## config.mk

```make
export PLATFORM = ihp-sg13g2
export DESIGN_NAME = fetch_sequencer_flat
export DESIGN_NICKNAME = d
export VERILOG_FILES = /design/src/rtl/fetch_sequencer_if.sv /design/src/rtl/fetch_sequencer.sv /design/src/flat_wrapper.sv
export SDC_FILE = /design/constraint.sdc
export NUM_CORES = 1
export LEC_CHECK = 0
export BUFFER_PORTS_ARGS = -buffer_cell sg13g2_buf_2
export CORE_UTILIZATION = 45
export CTS_BUF_LIST = sg13g2_buf_16
export DETAILED_ROUTE_END_ITERATION = 10
export PLACE_DENSITY = 0.64
export SLEW_MARGIN = 20
export SYNTH_ARGS = -nofsm -noshare
export SYNTH_HDL_FRONTEND = slang
export SYNTH_SLANG_ARGS = --single-unit
```

## constraint.sdc

```tcl
create_clock -name clk -period 3.1 [get_ports clk]
set_input_delay 0.31 -clock clk [delete_from_list [all_inputs] [get_ports clk]]
set_output_delay 0.31 -clock clk [all_outputs]
set_load 0.1 [all_outputs]
```

## src/rtl/fetch_sequencer_if.sv

```systemverilog
// Fetch sequencer bus: decode-side requests in, program-memory fetch controls and
// return-stack status out.
interface fetch_sequencer_if #(
   parameter int ADDR_WIDTH  = 13,
   parameter int STACK_DEPTH = 8
);
   localparam int DEPTH_W = $clog2(STACK_DEPTH) + 1;

   logic                  stall;
   logic                  irq;
   logic                  ret;
   logic                  goto_en;
   logic                  call_en;
   logic [10:0]           lit;
   logic [4:0]            pclath;
   logic                  pcl_wr;
   logic [7:0]            pcl_data;
   logic                  skip;
   logic [ADDR_WIDTH-1:0] push_addr;
   logic [ADDR_WIDTH-1:0] mem_addr;
   logic                  mem_rd_en;
   logic                  mem_flush;
   logic [ADDR_WIDTH-1:0] pc;
   logic [DEPTH_W-1:0]    stack_depth;
   logic                  stack_ovf;
   logic                  stack_unf;

   modport master (
      output stall, irq, ret, goto_en, call_en, lit, pclath, pcl_wr, pcl_data, skip, push_addr,
      input  mem_addr, mem_rd_en, mem_flush, pc, stack_depth, stack_ovf, stack_unf
   );

   modport slave (
      input  stall, irq, ret, goto_en, call_en, lit, pclath, pcl_wr, pcl_data, skip, push_addr,
      output mem_addr, mem_rd_en, mem_flush, pc, stack_depth, stack_ovf, stack_unf
   );
endinterface

```

## src/rtl/fetch_sequencer.sv

```systemverilog
// PIC16F-style program counter and circular return stack; chooses the next fetch
// address each cycle and flushes wrong-path instructions from the memory pipeline.
module fetch_sequencer #(
   parameter int                    ADDR_WIDTH   = 13,
   parameter int                    STACK_DEPTH  = 8,
   parameter int                    FLUSH_CYCLES = 2,
   parameter logic [ADDR_WIDTH-1:0] IRQ_VECTOR   = 13'h004
) (
   input logic               clk,
   input logic               rst,
   fetch_sequencer_if.slave  bus
);
   localparam int SP_W    = $clog2(STACK_DEPTH);
   localparam int DEPTH_W = SP_W + 1;
   localparam int FCNT_W  = $clog2(FLUSH_CYCLES + 1);
   localparam logic [FCNT_W-1:0]  FLUSH_LOAD = FCNT_W'(FLUSH_CYCLES);
   localparam logic [DEPTH_W-1:0] DEPTH_MAX  = DEPTH_W'(STACK_DEPTH);

   logic [ADDR_WIDTH-1:0] pc_q;
   logic [SP_W-1:0]       sp_q;
   logic [DEPTH_W-1:0]    depth_q;
   logic                  ovf_q;
   logic                  unf_q;
   logic [FCNT_W-1:0]     fcnt_q;
   logic                  flush_q;
   logic [ADDR_WIDTH-1:0] stack_mem [STACK_DEPTH];

   logic [ADDR_WIDTH-1:0] pc_nxt;
   logic [SP_W-1:0]       sp_nxt;
   logic [DEPTH_W-1:0]    depth_nxt;
   logic                  ovf_nxt;
   logic                  unf_nxt;
   logic [FCNT_W-1:0]     fcnt_nxt;
   logic                  push;
   logic                  pop;
   logic                  redirect;
   logic [SP_W-1:0]       sp_dec;

   function automatic logic [DEPTH_W-1:0] depth_sat_inc(input logic [DEPTH_W-1:0] d);
      return (d == DEPTH_MAX) ? d : d + DEPTH_W'(1);
   endfunction

   function automatic logic [DEPTH_W-1:0] depth_sat_dec(input logic [DEPTH_W-1:0] d);
      return (d == '0) ? d : d - DEPTH_W'(1);
   endfunction

   assign sp_dec = sp_q - SP_W'(1);

   // Next-PC source select; the first matching request wins, the rest are dropped.
   always_comb begin
      pc_nxt   = pc_q + ADDR_WIDTH'(1);
      push     = 1'b0;
      pop      = 1'b0;
      redirect = 1'b1;
      if (bus.irq) begin
         pc_nxt = IRQ_VECTOR;
         push   = 1'b1;
      end else if (bus.ret) begin
         pc_nxt = stack_mem[sp_dec];
         pop    = 1'b1;
      end else if (bus.call_en) begin
         pc_nxt = ADDR_WIDTH'({bus.pclath[4:3], bus.lit});
         push   = 1'b1;
      end else if (bus.goto_en) begin
         pc_nxt = ADDR_WIDTH'({bus.pclath[4:3], bus.lit});
      end else if (bus.pcl_wr) begin
         pc_nxt = ADDR_WIDTH'({bus.pclath, bus.pcl_data});
      end else begin
         redirect = 1'b0;
      end
   end

   always_comb begin
      sp_nxt    = sp_q;
      depth_nxt = depth_q;
      ovf_nxt   = ovf_q;
      unf_nxt   = unf_q;
      if (push) begin
         sp_nxt    = sp_q + SP_W'(1);
         depth_nxt = depth_sat_inc(depth_q);
         ovf_nxt   = ovf_q | (depth_q == DEPTH_MAX);
      end else if (pop) begin
         sp_nxt    = sp_dec;
         depth_nxt = depth_sat_dec(depth_q);
         unf_nxt   = unf_q | (depth_q == '0);
      end
   end

   // A skip only needs one bubble, so it never shortens a flush already running.
   always_comb begin
      fcnt_nxt = (fcnt_q != '0) ? fcnt_q - FCNT_W'(1) : '0;
      if (redirect) begin
         fcnt_nxt = FLUSH_LOAD;
      end else if (bus.skip && fcnt_q <= FCNT_W'(1)) begin
         fcnt_nxt = FCNT_W'(1);
      end
   end

   always_ff @(posedge clk) begin
      if (rst) begin
         pc_q    <= '0;
         sp_q    <= '0;
         depth_q <= '0;
         ovf_q   <= 1'b0;
         unf_q   <= 1'b0;
         fcnt_q  <= '0;
         flush_q <= 1'b0;
      end else if (!bus.stall) begin
         pc_q    <= pc_nxt;
         sp_q    <= sp_nxt;
         depth_q <= depth_nxt;
         ovf_q   <= ovf_nxt;
         unf_q   <= unf_nxt;
         fcnt_q  <= fcnt_nxt;
         flush_q <= (fcnt_nxt != '0);
      end
   end

   // Stack storage carries no reset; its contents are meaningless until pushed.
   always_ff @(posedge clk) begin
      if (!rst && !bus.stall && push) begin
         stack_mem[sp_q] <= bus.push_addr;
      end
   end

   assign bus.mem_addr    = pc_q;
   assign bus.pc          = pc_q;
   assign bus.mem_rd_en   = ~bus.stall;
   assign bus.mem_flush   = flush_q;
   assign bus.stack_depth = depth_q;
   assign bus.stack_ovf   = ovf_q;
   assign bus.stack_unf   = unf_q;
endmodule
```

## src/flat_wrapper.sv

```systemverilog
// flat-port wrapper written by rule: the top's interface ports become plain ports
module fetch_sequencer_flat 
#(
   parameter int                    ADDR_WIDTH   = 13,
   parameter int                    STACK_DEPTH  = 8,
   parameter int                    FLUSH_CYCLES = 2,
   parameter logic [ADDR_WIDTH-1:0] IRQ_VECTOR   = 13'h004
)
  (clk, rst, bus_stall, bus_irq, bus_ret, bus_goto_en, bus_call_en, bus_lit, bus_pclath, bus_pcl_wr, bus_pcl_data, bus_skip, bus_push_addr, bus_mem_addr, bus_mem_rd_en, bus_mem_flush, bus_pc, bus_stack_depth, bus_stack_ovf, bus_stack_unf);
  fetch_sequencer_if #(.ADDR_WIDTH(ADDR_WIDTH), .STACK_DEPTH(STACK_DEPTH)) bus_i ();
  input logic clk;
  input logic rst;
  input wire logic [$bits(bus_i.stall)-1:0] bus_stall;
  input wire logic [$bits(bus_i.irq)-1:0] bus_irq;
  input wire logic [$bits(bus_i.ret)-1:0] bus_ret;
  input wire logic [$bits(bus_i.goto_en)-1:0] bus_goto_en;
  input wire logic [$bits(bus_i.call_en)-1:0] bus_call_en;
  input wire logic [$bits(bus_i.lit)-1:0] bus_lit;
  input wire logic [$bits(bus_i.pclath)-1:0] bus_pclath;
  input wire logic [$bits(bus_i.pcl_wr)-1:0] bus_pcl_wr;
  input wire logic [$bits(bus_i.pcl_data)-1:0] bus_pcl_data;
  input wire logic [$bits(bus_i.skip)-1:0] bus_skip;
  input wire logic [$bits(bus_i.push_addr)-1:0] bus_push_addr;
  output wire logic [$bits(bus_i.mem_addr)-1:0] bus_mem_addr;
  output wire logic [$bits(bus_i.mem_rd_en)-1:0] bus_mem_rd_en;
  output wire logic [$bits(bus_i.mem_flush)-1:0] bus_mem_flush;
  output wire logic [$bits(bus_i.pc)-1:0] bus_pc;
  output wire logic [$bits(bus_i.stack_depth)-1:0] bus_stack_depth;
  output wire logic [$bits(bus_i.stack_ovf)-1:0] bus_stack_ovf;
  output wire logic [$bits(bus_i.stack_unf)-1:0] bus_stack_unf;
  assign bus_i.stall = bus_stall;
  assign bus_i.irq = bus_irq;
  assign bus_i.ret = bus_ret;
  assign bus_i.goto_en = bus_goto_en;
  assign bus_i.call_en = bus_call_en;
  assign bus_i.lit = bus_lit;
  assign bus_i.pclath = bus_pclath;
  assign bus_i.pcl_wr = bus_pcl_wr;
  assign bus_i.pcl_data = bus_pcl_data;
  assign bus_i.skip = bus_skip;
  assign bus_i.push_addr = bus_push_addr;
  assign bus_mem_addr = bus_i.mem_addr;
  assign bus_mem_rd_en = bus_i.mem_rd_en;
  assign bus_mem_flush = bus_i.mem_flush;
  assign bus_pc = bus_i.pc;
  assign bus_stack_depth = bus_i.stack_depth;
  assign bus_stack_ovf = bus_i.stack_ovf;
  assign bus_stack_unf = bus_i.stack_unf;
  fetch_sequencer #(.ADDR_WIDTH(ADDR_WIDTH), .STACK_DEPTH(STACK_DEPTH), .FLUSH_CYCLES(FLUSH_CYCLES), .IRQ_VECTOR(IRQ_VECTOR)) u_core (.clk(clk), .rst(rst), .bus(bus_i));
endmodule
```

* Word-level counts from Yosys, hierarchy flattened *
Memory sizes are Yosys's and may differ from the RTL's.
Cells that the tools add are included.

word-level totals
  bits in registers = 25
  RAM bits = 104
  input port bits = 46
  output and inout port bits = 34
  word-level logic and storage cells = 61
  memories = 1

memories
  memory            depth  width  read ports  clocked after Yosys merged registers in  wr ports  RTL line               RTL
  u_core.stack_mem  8      13     1           0                                        1         fetch_sequencer.sv:26  logic [ADDR_WIDTH-1:0] stack_mem [STACK_DEPTH];

cells by class
  add/sub/neg operators = 6
  $lt $le $gt $ge = 1
  equal/unequal tests = 3
  muxes and demuxes = 26
  bitwise operators = 4
  reductions and logical operators = 13

operators with widths
  operator                                               number
  two-way mux 13 bit                                     5
  two-way mux 4 bit                                      4
  adder 13 x 1 -> 13 bit, second input constant          1
  two-way mux 1 bit                                      12
  two-way mux 2 bit                                      3
  two-way mux 3 bit                                      2
  nonzero test 2 bit                                     3
  adder 4 x 1 -> 4 bit, second input constant            1
  equality test 4 bit, second input constant             1
  logical NOT 4 bit                                      1
  AND reduction 2 bit                                    2
  AND reduction 4 bit                                    1
  subtractor 4 x 1 -> 4 bit, second input constant       1
  adder 3 x 1 -> 3 bit, second input constant            1
  logical AND 1 bit                                      3
  AND reduction 3 bit                                    1
  subtractor 3 x 1 -> 3 bit, second input constant       1
  <= comparator 2 x 1 -> 1 bit, second input constant    1
  logical NOT 1 bit                                      2
  inequality test 2 x 1 -> 1 bit, second input constant  1
  inequality test 2 bit, second input constant           1
  inverter 1 bit                                         2
  OR 1 bit                                               2
  subtractor 2 x 1 -> 2 bit, second input constant       1

* Logic depth before layout (Yosys ltp) *
Gate-level depths: netlist of run 1.

  depth in word-level cells = 7
  depth in mapped cells = 9
  mapped depth without buffers = 5

* Worst setup path before layout of run 1 *
OpenSTA, ideal clock, no wires.

  kind = reg-to-reg
  start point = register u_core.pc_q[4] (netlist: u_core.bus.mem_addr[4])
  end point = register u_core.pc_q[10] (netlist: u_core.bus.mem_addr[10])
  setup time = 0.121 ns
  arrival time = 1.384 ns
  required time = 2.979 ns
  path slack = 1.595 ns
  cell stages (with the launch flop) = 7
  buffers on the path = 1
  clock period less this slack = 1.505 ns
  path through = dfrbpq_1 -> buf_8 -> nand4_1 -> nor3_2 -> xnor2_1 -> a221oi_1 -> or3_1

on the way
  word-level cells in the longest chain between the ends = 6

ends and longest elaborated chain
  what                    RTL line                RTL
  start, declared         fetch_sequencer.sv:19   logic [ADDR_WIDTH-1:0] pc_q;
  start signal, assigned  fetch_sequencer.sv:109  pc_q <= pc_nxt;
  adder 13 x 1 -> 13 bit  fetch_sequencer.sv:51   pc_nxt = pc_q + ADDR_WIDTH'(1);
  two-way mux 13 bit      fetch_sequencer.sv:66   end else if (bus.pcl_wr) begin
  two-way mux 13 bit      fetch_sequencer.sv:64   end else if (bus.goto_en) begin
  two-way mux 13 bit      fetch_sequencer.sv:61   end else if (bus.call_en) begin
  two-way mux 13 bit      fetch_sequencer.sv:58   end else if (bus.ret) begin
  two-way mux 13 bit      fetch_sequencer.sv:55   if (bus.irq) begin

No other way between the ends.
A chain may end at the register's enable or synchronous reset.

* Worst setup path after layout of run 1 *
  start point = register u_core.sp_q[0]
  end point = memory u_core.stack_mem[2][0]

RTL lines
  what                    RTL line                RTL
  start, declared         fetch_sequencer.sv:20   logic [SP_W-1:0] sp_q;
  start signal, assigned  fetch_sequencer.sv:110  sp_q <= sp_nxt;
  end, declared           fetch_sequencer.sv:26

No word-level cell before the write port.

==> impl_metrics.csv, run 1 <==
group,metric,value,unit
status,outcome,"complete, but fails checks",
status,violations,"fanout limit",
layout,layout_common_cells,"129 x dfrbpq_1, 129 x tiehi, 113 x mux2_1",
worst_setup_path,start_kind,"flop",
worst_setup_path,max_stage_delay,0.52,ns
sta,setup_slack,1.222,ns
floorplanning,core_area,0.02778,mm²
layout,design_area,0.01612,mm²
global_route,grt_use_metal2,0.2110,
global_route,antenna_found_initial,0,
global_route,overflow,0,
drt,vias,5431,
layout,drive_gt1_frac,0.1554,
drt,wl_per_cell,29.56,µm
layout,fin_nets,948,
sta,slew_headroom,0.7969,
global_route,use_metal3,0.1430,
sta,max_freq,0.5324,GHz
global_route,first_global_vias,5675,
worst_setup_path,crit_fanout,8,
logic_synthesis,synth_cell_types,38,
sta,finalHoldViolations,0,
logic_synthesis,syn_avg_cell_area,18.76,µm²
sta,max_slew.worst_pin.slew,0.5094,ns
worst_setup_path,crit_type,"flop to flop",
sta,fin_crit_sh,0.6059,
worst_setup_path,cp_cell_sequence,"inv_1, buf_1, nand3_1, buf_1, mux2_1",
run,maxCapViolations,0,
floorplanning,ios,80,
clocking,clk_pin_slew,0.02,ns
clocking,cts_made_buffers,49,
floorplanning,die_y,202.7,µm
layout,utilization,0.5804,
global_route,grt_usage,0.08761,
floorplanning,die_area,0.04110,mm²
logic_synthesis,synth-compound-area-share,0.08524,
clocking,htreeDepth,5,
sta,setup_tns,0,ns
global_route,grt_max_degree,17,
place,hpwlAfterDp,20120,µm
sta,holdWs,0.2682,ns
place,placed_area,0.01390,mm²
global_route,use_metal4,0.003994,
clocking,holdBufCountCts,0,
drt,antenna_left,0,
power_and_ir_drop,max-vdd-ir-drop,0.003141,V
logic_synthesis,synth_comb_area_leader,"multiplexers",
logic_synthesis,synth-seq-cells,129,
power_and_ir_drop,powerDensity,399.6,mW/mm²
logic_synthesis,synth-simple-area-share,0.1584,
sta,min_period,1.878,ns
worst_setup_path,crit_required,3.26,ns
power_and_ir_drop,p_total,6.444,mW
place,portBuffers,79,
clocking,cts_tree,"built",
floorplanning,tap_cells,0,
place,routabilityCongestion,0.5631,
power_and_ir_drop,p_leak,851.0,nW
clocking,clockBufferDepth,3,
sta,drv_fanout,1,
layout,area_growth,27.36,%
worst_setup_path,worst_path_max_delay_cell,"nand3_1",
drt,wl,26640,µm
worst_setup_path,endpoint_kind,"flop",
sta,drv_slew,0,
logic_synthesis,netlist_area,0.01266,mm²
place,placed_cells,851,
drt,drc_errors,0,
sta,grt_setup_unrepaired,"no",
global_route,busiest_layer,"Metal2",
worst_setup_path,worst_ep_arrival_time,2.04,ns
logic_synthesis,yosysWarnings,1,
clocking,ctsResizeCount,0,
clocking,cts_root_buffer,"buf_16",
logic_synthesis,synth_xor_area_frac,0.01376,
sta,finalClockSkew,0.006653,ns
place,dp_slack,1.054,ns
floorplanning,die_w,202.7,µm
min_path,holdCritPathClass,"input pin to flop",
layout,final_cells,901,
floorplanning,row_count,44,
worst_setup_path,path_common_cell,"buf_1",
logic_synthesis,synth_cells,675,
floorplanning,initial_core_util,0.4557,
clocking,cts.sinks,129,
global_route,grt_first_pass_wirelength,40830,µm
clocking,clk_latency,0.29,ns
drt,drtIter0Drc,286,
logic_synthesis,synthMuxAreaShare,0.1770,
layout,diodes,0,
sta,setup_viol,0,
logic_synthesis,synthFlopType,"dfrbpq_1",
clocking,cts_setup_buffers,0,
drt,vias_per_cell,6.028,
drt,drt_pre_antenna_iters,5,
logic_synthesis,yosysSeqAreaShare,0.4992,
==> worst max-delay path: cells and delay by family, from the launching register on <==
kind | cells | cell delay [ns]
flops | 1 | 0.28
simple gates | 1 | 0.52
buf+inv | 3 | 0.79
mux | 1 | 0.17
==> final timing paths <==
path	from	endpoint	slack [ns]	cells past startpoint
max	u_core.sp_q[0]	u_core.stack_mem[2][0]	1.22	5
min	bus_push_addr[8]	u_core.stack_mem[1][8]	0.27	3
max reg2reg	u_core.sp_q[0]	u_core.stack_mem[2][0]	1.22	5
min reg2reg	u_core.bus.stack_unf	u_core.bus.stack_unf	0.29	2
==> Yosys cell counts, drive strengths merged, types with 4 or more instances <==
cell type	n	area share
dfrbpq	129	0.50
mux2	113	0.16
buf	75	0.058
o21ai	56	0.040
nand2	37	0.021
nor2	34	0.020
nand2b	27	0.020
nor3	23	0.018
a21oi	21	0.015
nor2b	20	0.015
inv	19	0.0083
or3	18	0.018
nand3	15	0.011
and2	14	0.010
a221oi	12	0.014
a22oi	12	0.010
xnor2	9	0.010
nand3b	8	0.0080
nor4	8	0.0077
a21o	6	0.0060
mux4	5	0.015
or2	4	0.0029
==> cell families (layout without fill, tap and decap cells) <==
kind of cell	after synthesis	after routing
AND/OR/NAND/NOR	214	214
other	1	129
XOR/XNOR	12	12
buffers and inverters	94	192
AO/OA/AOI/OAI	107	107
flip-flops	129	129
multiplexers	118	118
==> registers in the layout (all words and copies together), names as in the netlist <==
signal and count:
u_core.bus.stack_ovf 1, u_core.bus.stack_unf 1, u_core.bus.mem_addr 13, u_core.fcnt_q 2
u_core.sp_q 3, u_core.stack_mem 104, u_core.bus.mem_flush 1, u_core.bus.stack_depth 4
==> cell type report <==
class | instances | area [µm²]
fillers | 1440 | 11660
flip-flops and latches | 129 | 6320
clock buffers | 49 | 2223
clock inverters | 1 | 5.443
multi-input cells | 451 | 5499
repair buffers | 123 | 1036
inverters | 19 | 105.2
tie cells | 129 | 936.2
==> power by group <==
group / switching, mW / total (mW) / internal, mW
registers: 0.116 / 2.78 / 2.66
clock network: 0.753 / 3.04 / 2.29
logic: 0.342 / 0.625 / 0.283
total: 1.21 / 6.44 / 5.23
==> per-layer routing <==
metal   wire length [µm]  vias to the layer above
Metal1                 -                     2774
Metal2             13270                     2517
Metal3             12280                      138
Metal4              1056                        2
Metal5                19                        -
(Power assumes the default switching activity.)
==> inputs of run 2 (changes only) <==
Settings changed: ABC_AREA set to 1, PLACE_DENSITY 0.64 to 0.65.
Clock period 3.1 ns to 1.8 ns, I/O delays scaled along.
==> run 2 against run 1 <==
Compared with the run above:
- non-clock buffer count increased by 15
- die area fell by 5.1%
- register-to-register slack got worse by 0.99 ns
- design area fell by 3.6%
- the run still ends with fanout limit unresolved
- via count increased by 8.2%
- wire length shrank 3.6%
- clock power grew 72%
- synthesized cell count grew 13%
- setup slack lost 0.99 ns
- fmax rose by 20%
- critical endpoint is now u_core.bus.mem_addr[8]
- total power grew 74%
- critical path depth is 4 higher
==> impl_metrics.csv, run 2 <==
group,metric,value,unit
status,outcome,"complete, but fails checks",
status,violations,"fanout limit",
global_route,grt_usage,0.09031,
layout,regArea,0.006320,mm²
place,routabilityCongestion,0.4610,
sta,drv_slew,0,
worst_setup_path,crit_fanout,8,
drt,drtIter0Drc,366,
drt,wl,25680,µm
floorplanning,initial_core_util,0.4615,
logic_synthesis,yosysSeqAreaShare,0.5317,
drt,drt-metal2-wl,12780,µm
worst_setup_path,start_kind,"flop",
global_route,grt_first_pass_wirelength,40180,µm
power_and_ir_drop,clock_power_share,0.466,
clocking,htreeDepth,5,
drt,wl_per_cell,25.18,µm
power_and_ir_drop,power_switching,2.257,mW
sta,finalClockSkew,0.004742,ns
global_route,overflow,0,
floorplanning,die_y,197.5,µm
clocking,cts_made_buffers,49,
sta,min_period,1.567,ns
sta,setup_tns,0,ns
drt,metal3WireLength,12110,µm
logic_synthesis,synth_top_area_frac,0.5317,
clocking,cts_setup_buffers,0,
drt,drc_errors,0,
logic_synthesis,synth-simple-area-share,0.1711,
sta,setup_viol,0,
global_route,first_global_vias,6028,
sta,drv_fanout,1,
power_and_ir_drop,pwr-share-comb,0.097,
floorplanning,die_w,197.5,µm
drt,antenna_left,0,
clocking,holdBufCountCts,0,
run,maxCapViolations,0,
clocking,cts.sinks,129,
logic_synthesis,syn_avg_cell_area,15.54,µm²
worst_setup_path,crit_required,1.96,ns
global_route,antenna_found_initial,0,
floorplanning,die_area,0.03902,mm²
sta,grt_setup_unrepaired,"no",
logic_synthesis,synthFlopType,"dfrbpq_1",
logic_synthesis,synth_cell_types,29,
floorplanning,row_count,42,
logic_synthesis,synth_cells,765,
power_and_ir_drop,p_leak,749.3,nW
global_route,grt_max_degree,17,
logic_synthesis,synth-seq-cells,129,
min_path,holdCritPathClass,"input pin to flop",
layout,largest_reg_flops,104,
logic_synthesis,synth_most_common_cell,"nand2_1",
floorplanning,ios,80,
worst_setup_path,rrSetupSlack,0.23,ns
drt,dr_wl_metal4,782,µm
logic_synthesis,synthMuxAreaShare,0,
power_and_ir_drop,powerDensity,722.9,mW/mm²
clocking,clockBufferDepth,3,
place,placed_cells,970,
sta,slew_headroom,0.8553,
layout,top_register,"u_core.stack_mem",
logic_synthesis,synth_xor_area_frac,0.007327,
sta,fin_crit_sh,0.8705,
sta,finalHoldViolations,0,
clocking,cts_tree,"built",
logic_synthesis,yosysWarnings,1,
layout,drive_gt1_frac,0.1490,
clocking,ctsResizeCount,0,
layout,area_growth,30.69,%
sta,holdWs,0.08382,ns
clocking,cts_root_buffer,"buf_16",
layout,fin_nets,1067,
power_and_ir_drop,seq_power_share,0.437,
drt,vias,5875,
clocking,clk_latency,0.29,ns
place,hpwlAfterDp,19480,µm
logic_synthesis,synth_area_leaders,"dfrbpq_1 53%, o21ai_1 12%, nand2_1 9.7%",
layout,final_cells,1020,
worst_setup_path,endpoint_kind,"flop",
power_and_ir_drop,p_total,11.23,mW
logic_synthesis,netlist_area,0.01189,mm²
logic_synthesis,synth_comb_area_leader,"compound AO/OA/AOI/OAI gates",
layout,final_common_cell,"nand2_1",
drt,drt_pre_antenna_iters,5,
power_and_ir_drop,max-vdd-ir-drop,0.01006,V
layout,multiInputGateArea,0.004543,mm²
place,portBuffers,79,
worst_setup_path,worst_ep_arrival_time,1.73,ns
logic_synthesis,synth_area_leader_cell,"dfrbpq_1",
sta,max_slew.worst_pin.slew,0.3629,ns
layout,layout_common_cells,"159 x nand2_1, 152 x o21ai_1, 129 x dfrbpq_1, 129 x tiehi, 80 x buf_2",
drt,vias_per_cell,5.760,
power_and_ir_drop,swShare,0.2010,
logic_synthesis,synth_common_cells,"159 x nand2_1, 152 x o21ai_1, 129 x dfrbpq_1, 57 x inv_1, 46 x a21oi_1",
drt,routed.top_layer,"Metal5",
clocking,clk_pin_slew,0.02,ns
sta,max_freq,0.6382,GHz
floorplanning,tap_cells,0,
layout,diodes,0,
logic_synthesis,synth-compound-area-share,0.2037,
floorplanning,core_area,0.02576,mm²
power_and_ir_drop,intPower,8.974,mW
layout,fillers,1349,
worst_setup_path,crit_type,"flop to flop",
-- run 2: layout make-up --
| class | instances | share of cell area |
|---|---|---|
| inverter | 61 | 0.02231 |
| timing repair buffer | 138 | 0.07486 |
| multi-input combinational | 513 | 0.2924 |
| clock inverter | 1 | 0.0003503 |
| clock buffer | 49 | 0.1431 |
| sequential | 129 | 0.4068 |
| tie | 129 | 0.06026 |
-- run 2: final timing paths --
path                        startpoint                endpoint  cells past startpoint
setup reg to reg        u_core.sp_q[0]  u_core.bus.mem_addr[8]                      9
hold reg to reg   u_core.bus.stack_unf    u_core.bus.stack_unf                      2
hold / removal                     rst    u_core.bus.stack_unf                      2
setup / recovery        u_core.sp_q[0]  u_core.bus.mem_addr[8]                      9
-- run 2: metal layers --
metal   global-route usage  vias up
Metal3              0.1535      133
Metal5                   0        -
Metal4            0.001021        2
Metal1                   -     3066
Metal2              0.2125     2674
-- run 2: per-stage QoR --
| stage | worst slack (ns) | cell area, µm² | utilization |
|---|---|---|---|
| floorplan | 0.2374 | 12820 | - |
| CTS | 0.2608 | 15540 | 0.6032 |
| finish | 0.2331 | 15540 | 0.6032 |
| detailed placement | 0.2929 | 13310 | 0.5167 |
| global placement | 0.3262 | 13310 | 0.5167 |
| global route | 0.1014 | 15540 | 0.6032 |
-- run 2: kinds of logic (layout without fill, tap and decap cells) --
family	after synthesis	count (layout)
buffers and inverters	122	249
and+or+nand+nor	256	256
other	1	129
AOI/OAI and AO/OA	251	251
DFF	129	129
xor gates and xnor gates	6	6
-- run 2: worst max-delay path: stages, from the launching register on --
cell and delay [ns]:
dfrbpq_1 0.25, nor2_2 0.07, buf_1 0.16, nor2_1 0.32, buf_1 0.22, a22oi_1 0.09, a21oi_1 0.11, nor3_1 0.06
nor2_1 0.07, a21oi_1 0.07
-- run 2: power by group through the flow --
stage	Clock, mW	Sequential (mW)	Combinational, mW
final	5.23	4.91	1.09
after CTS	5.26	4.91	1.09
after global placement	0	4.93	1.06
after floorplan	0	4.96	0.714
after detailed placement	0	4.93	1.07
after global routing	5.40	4.96	1.23
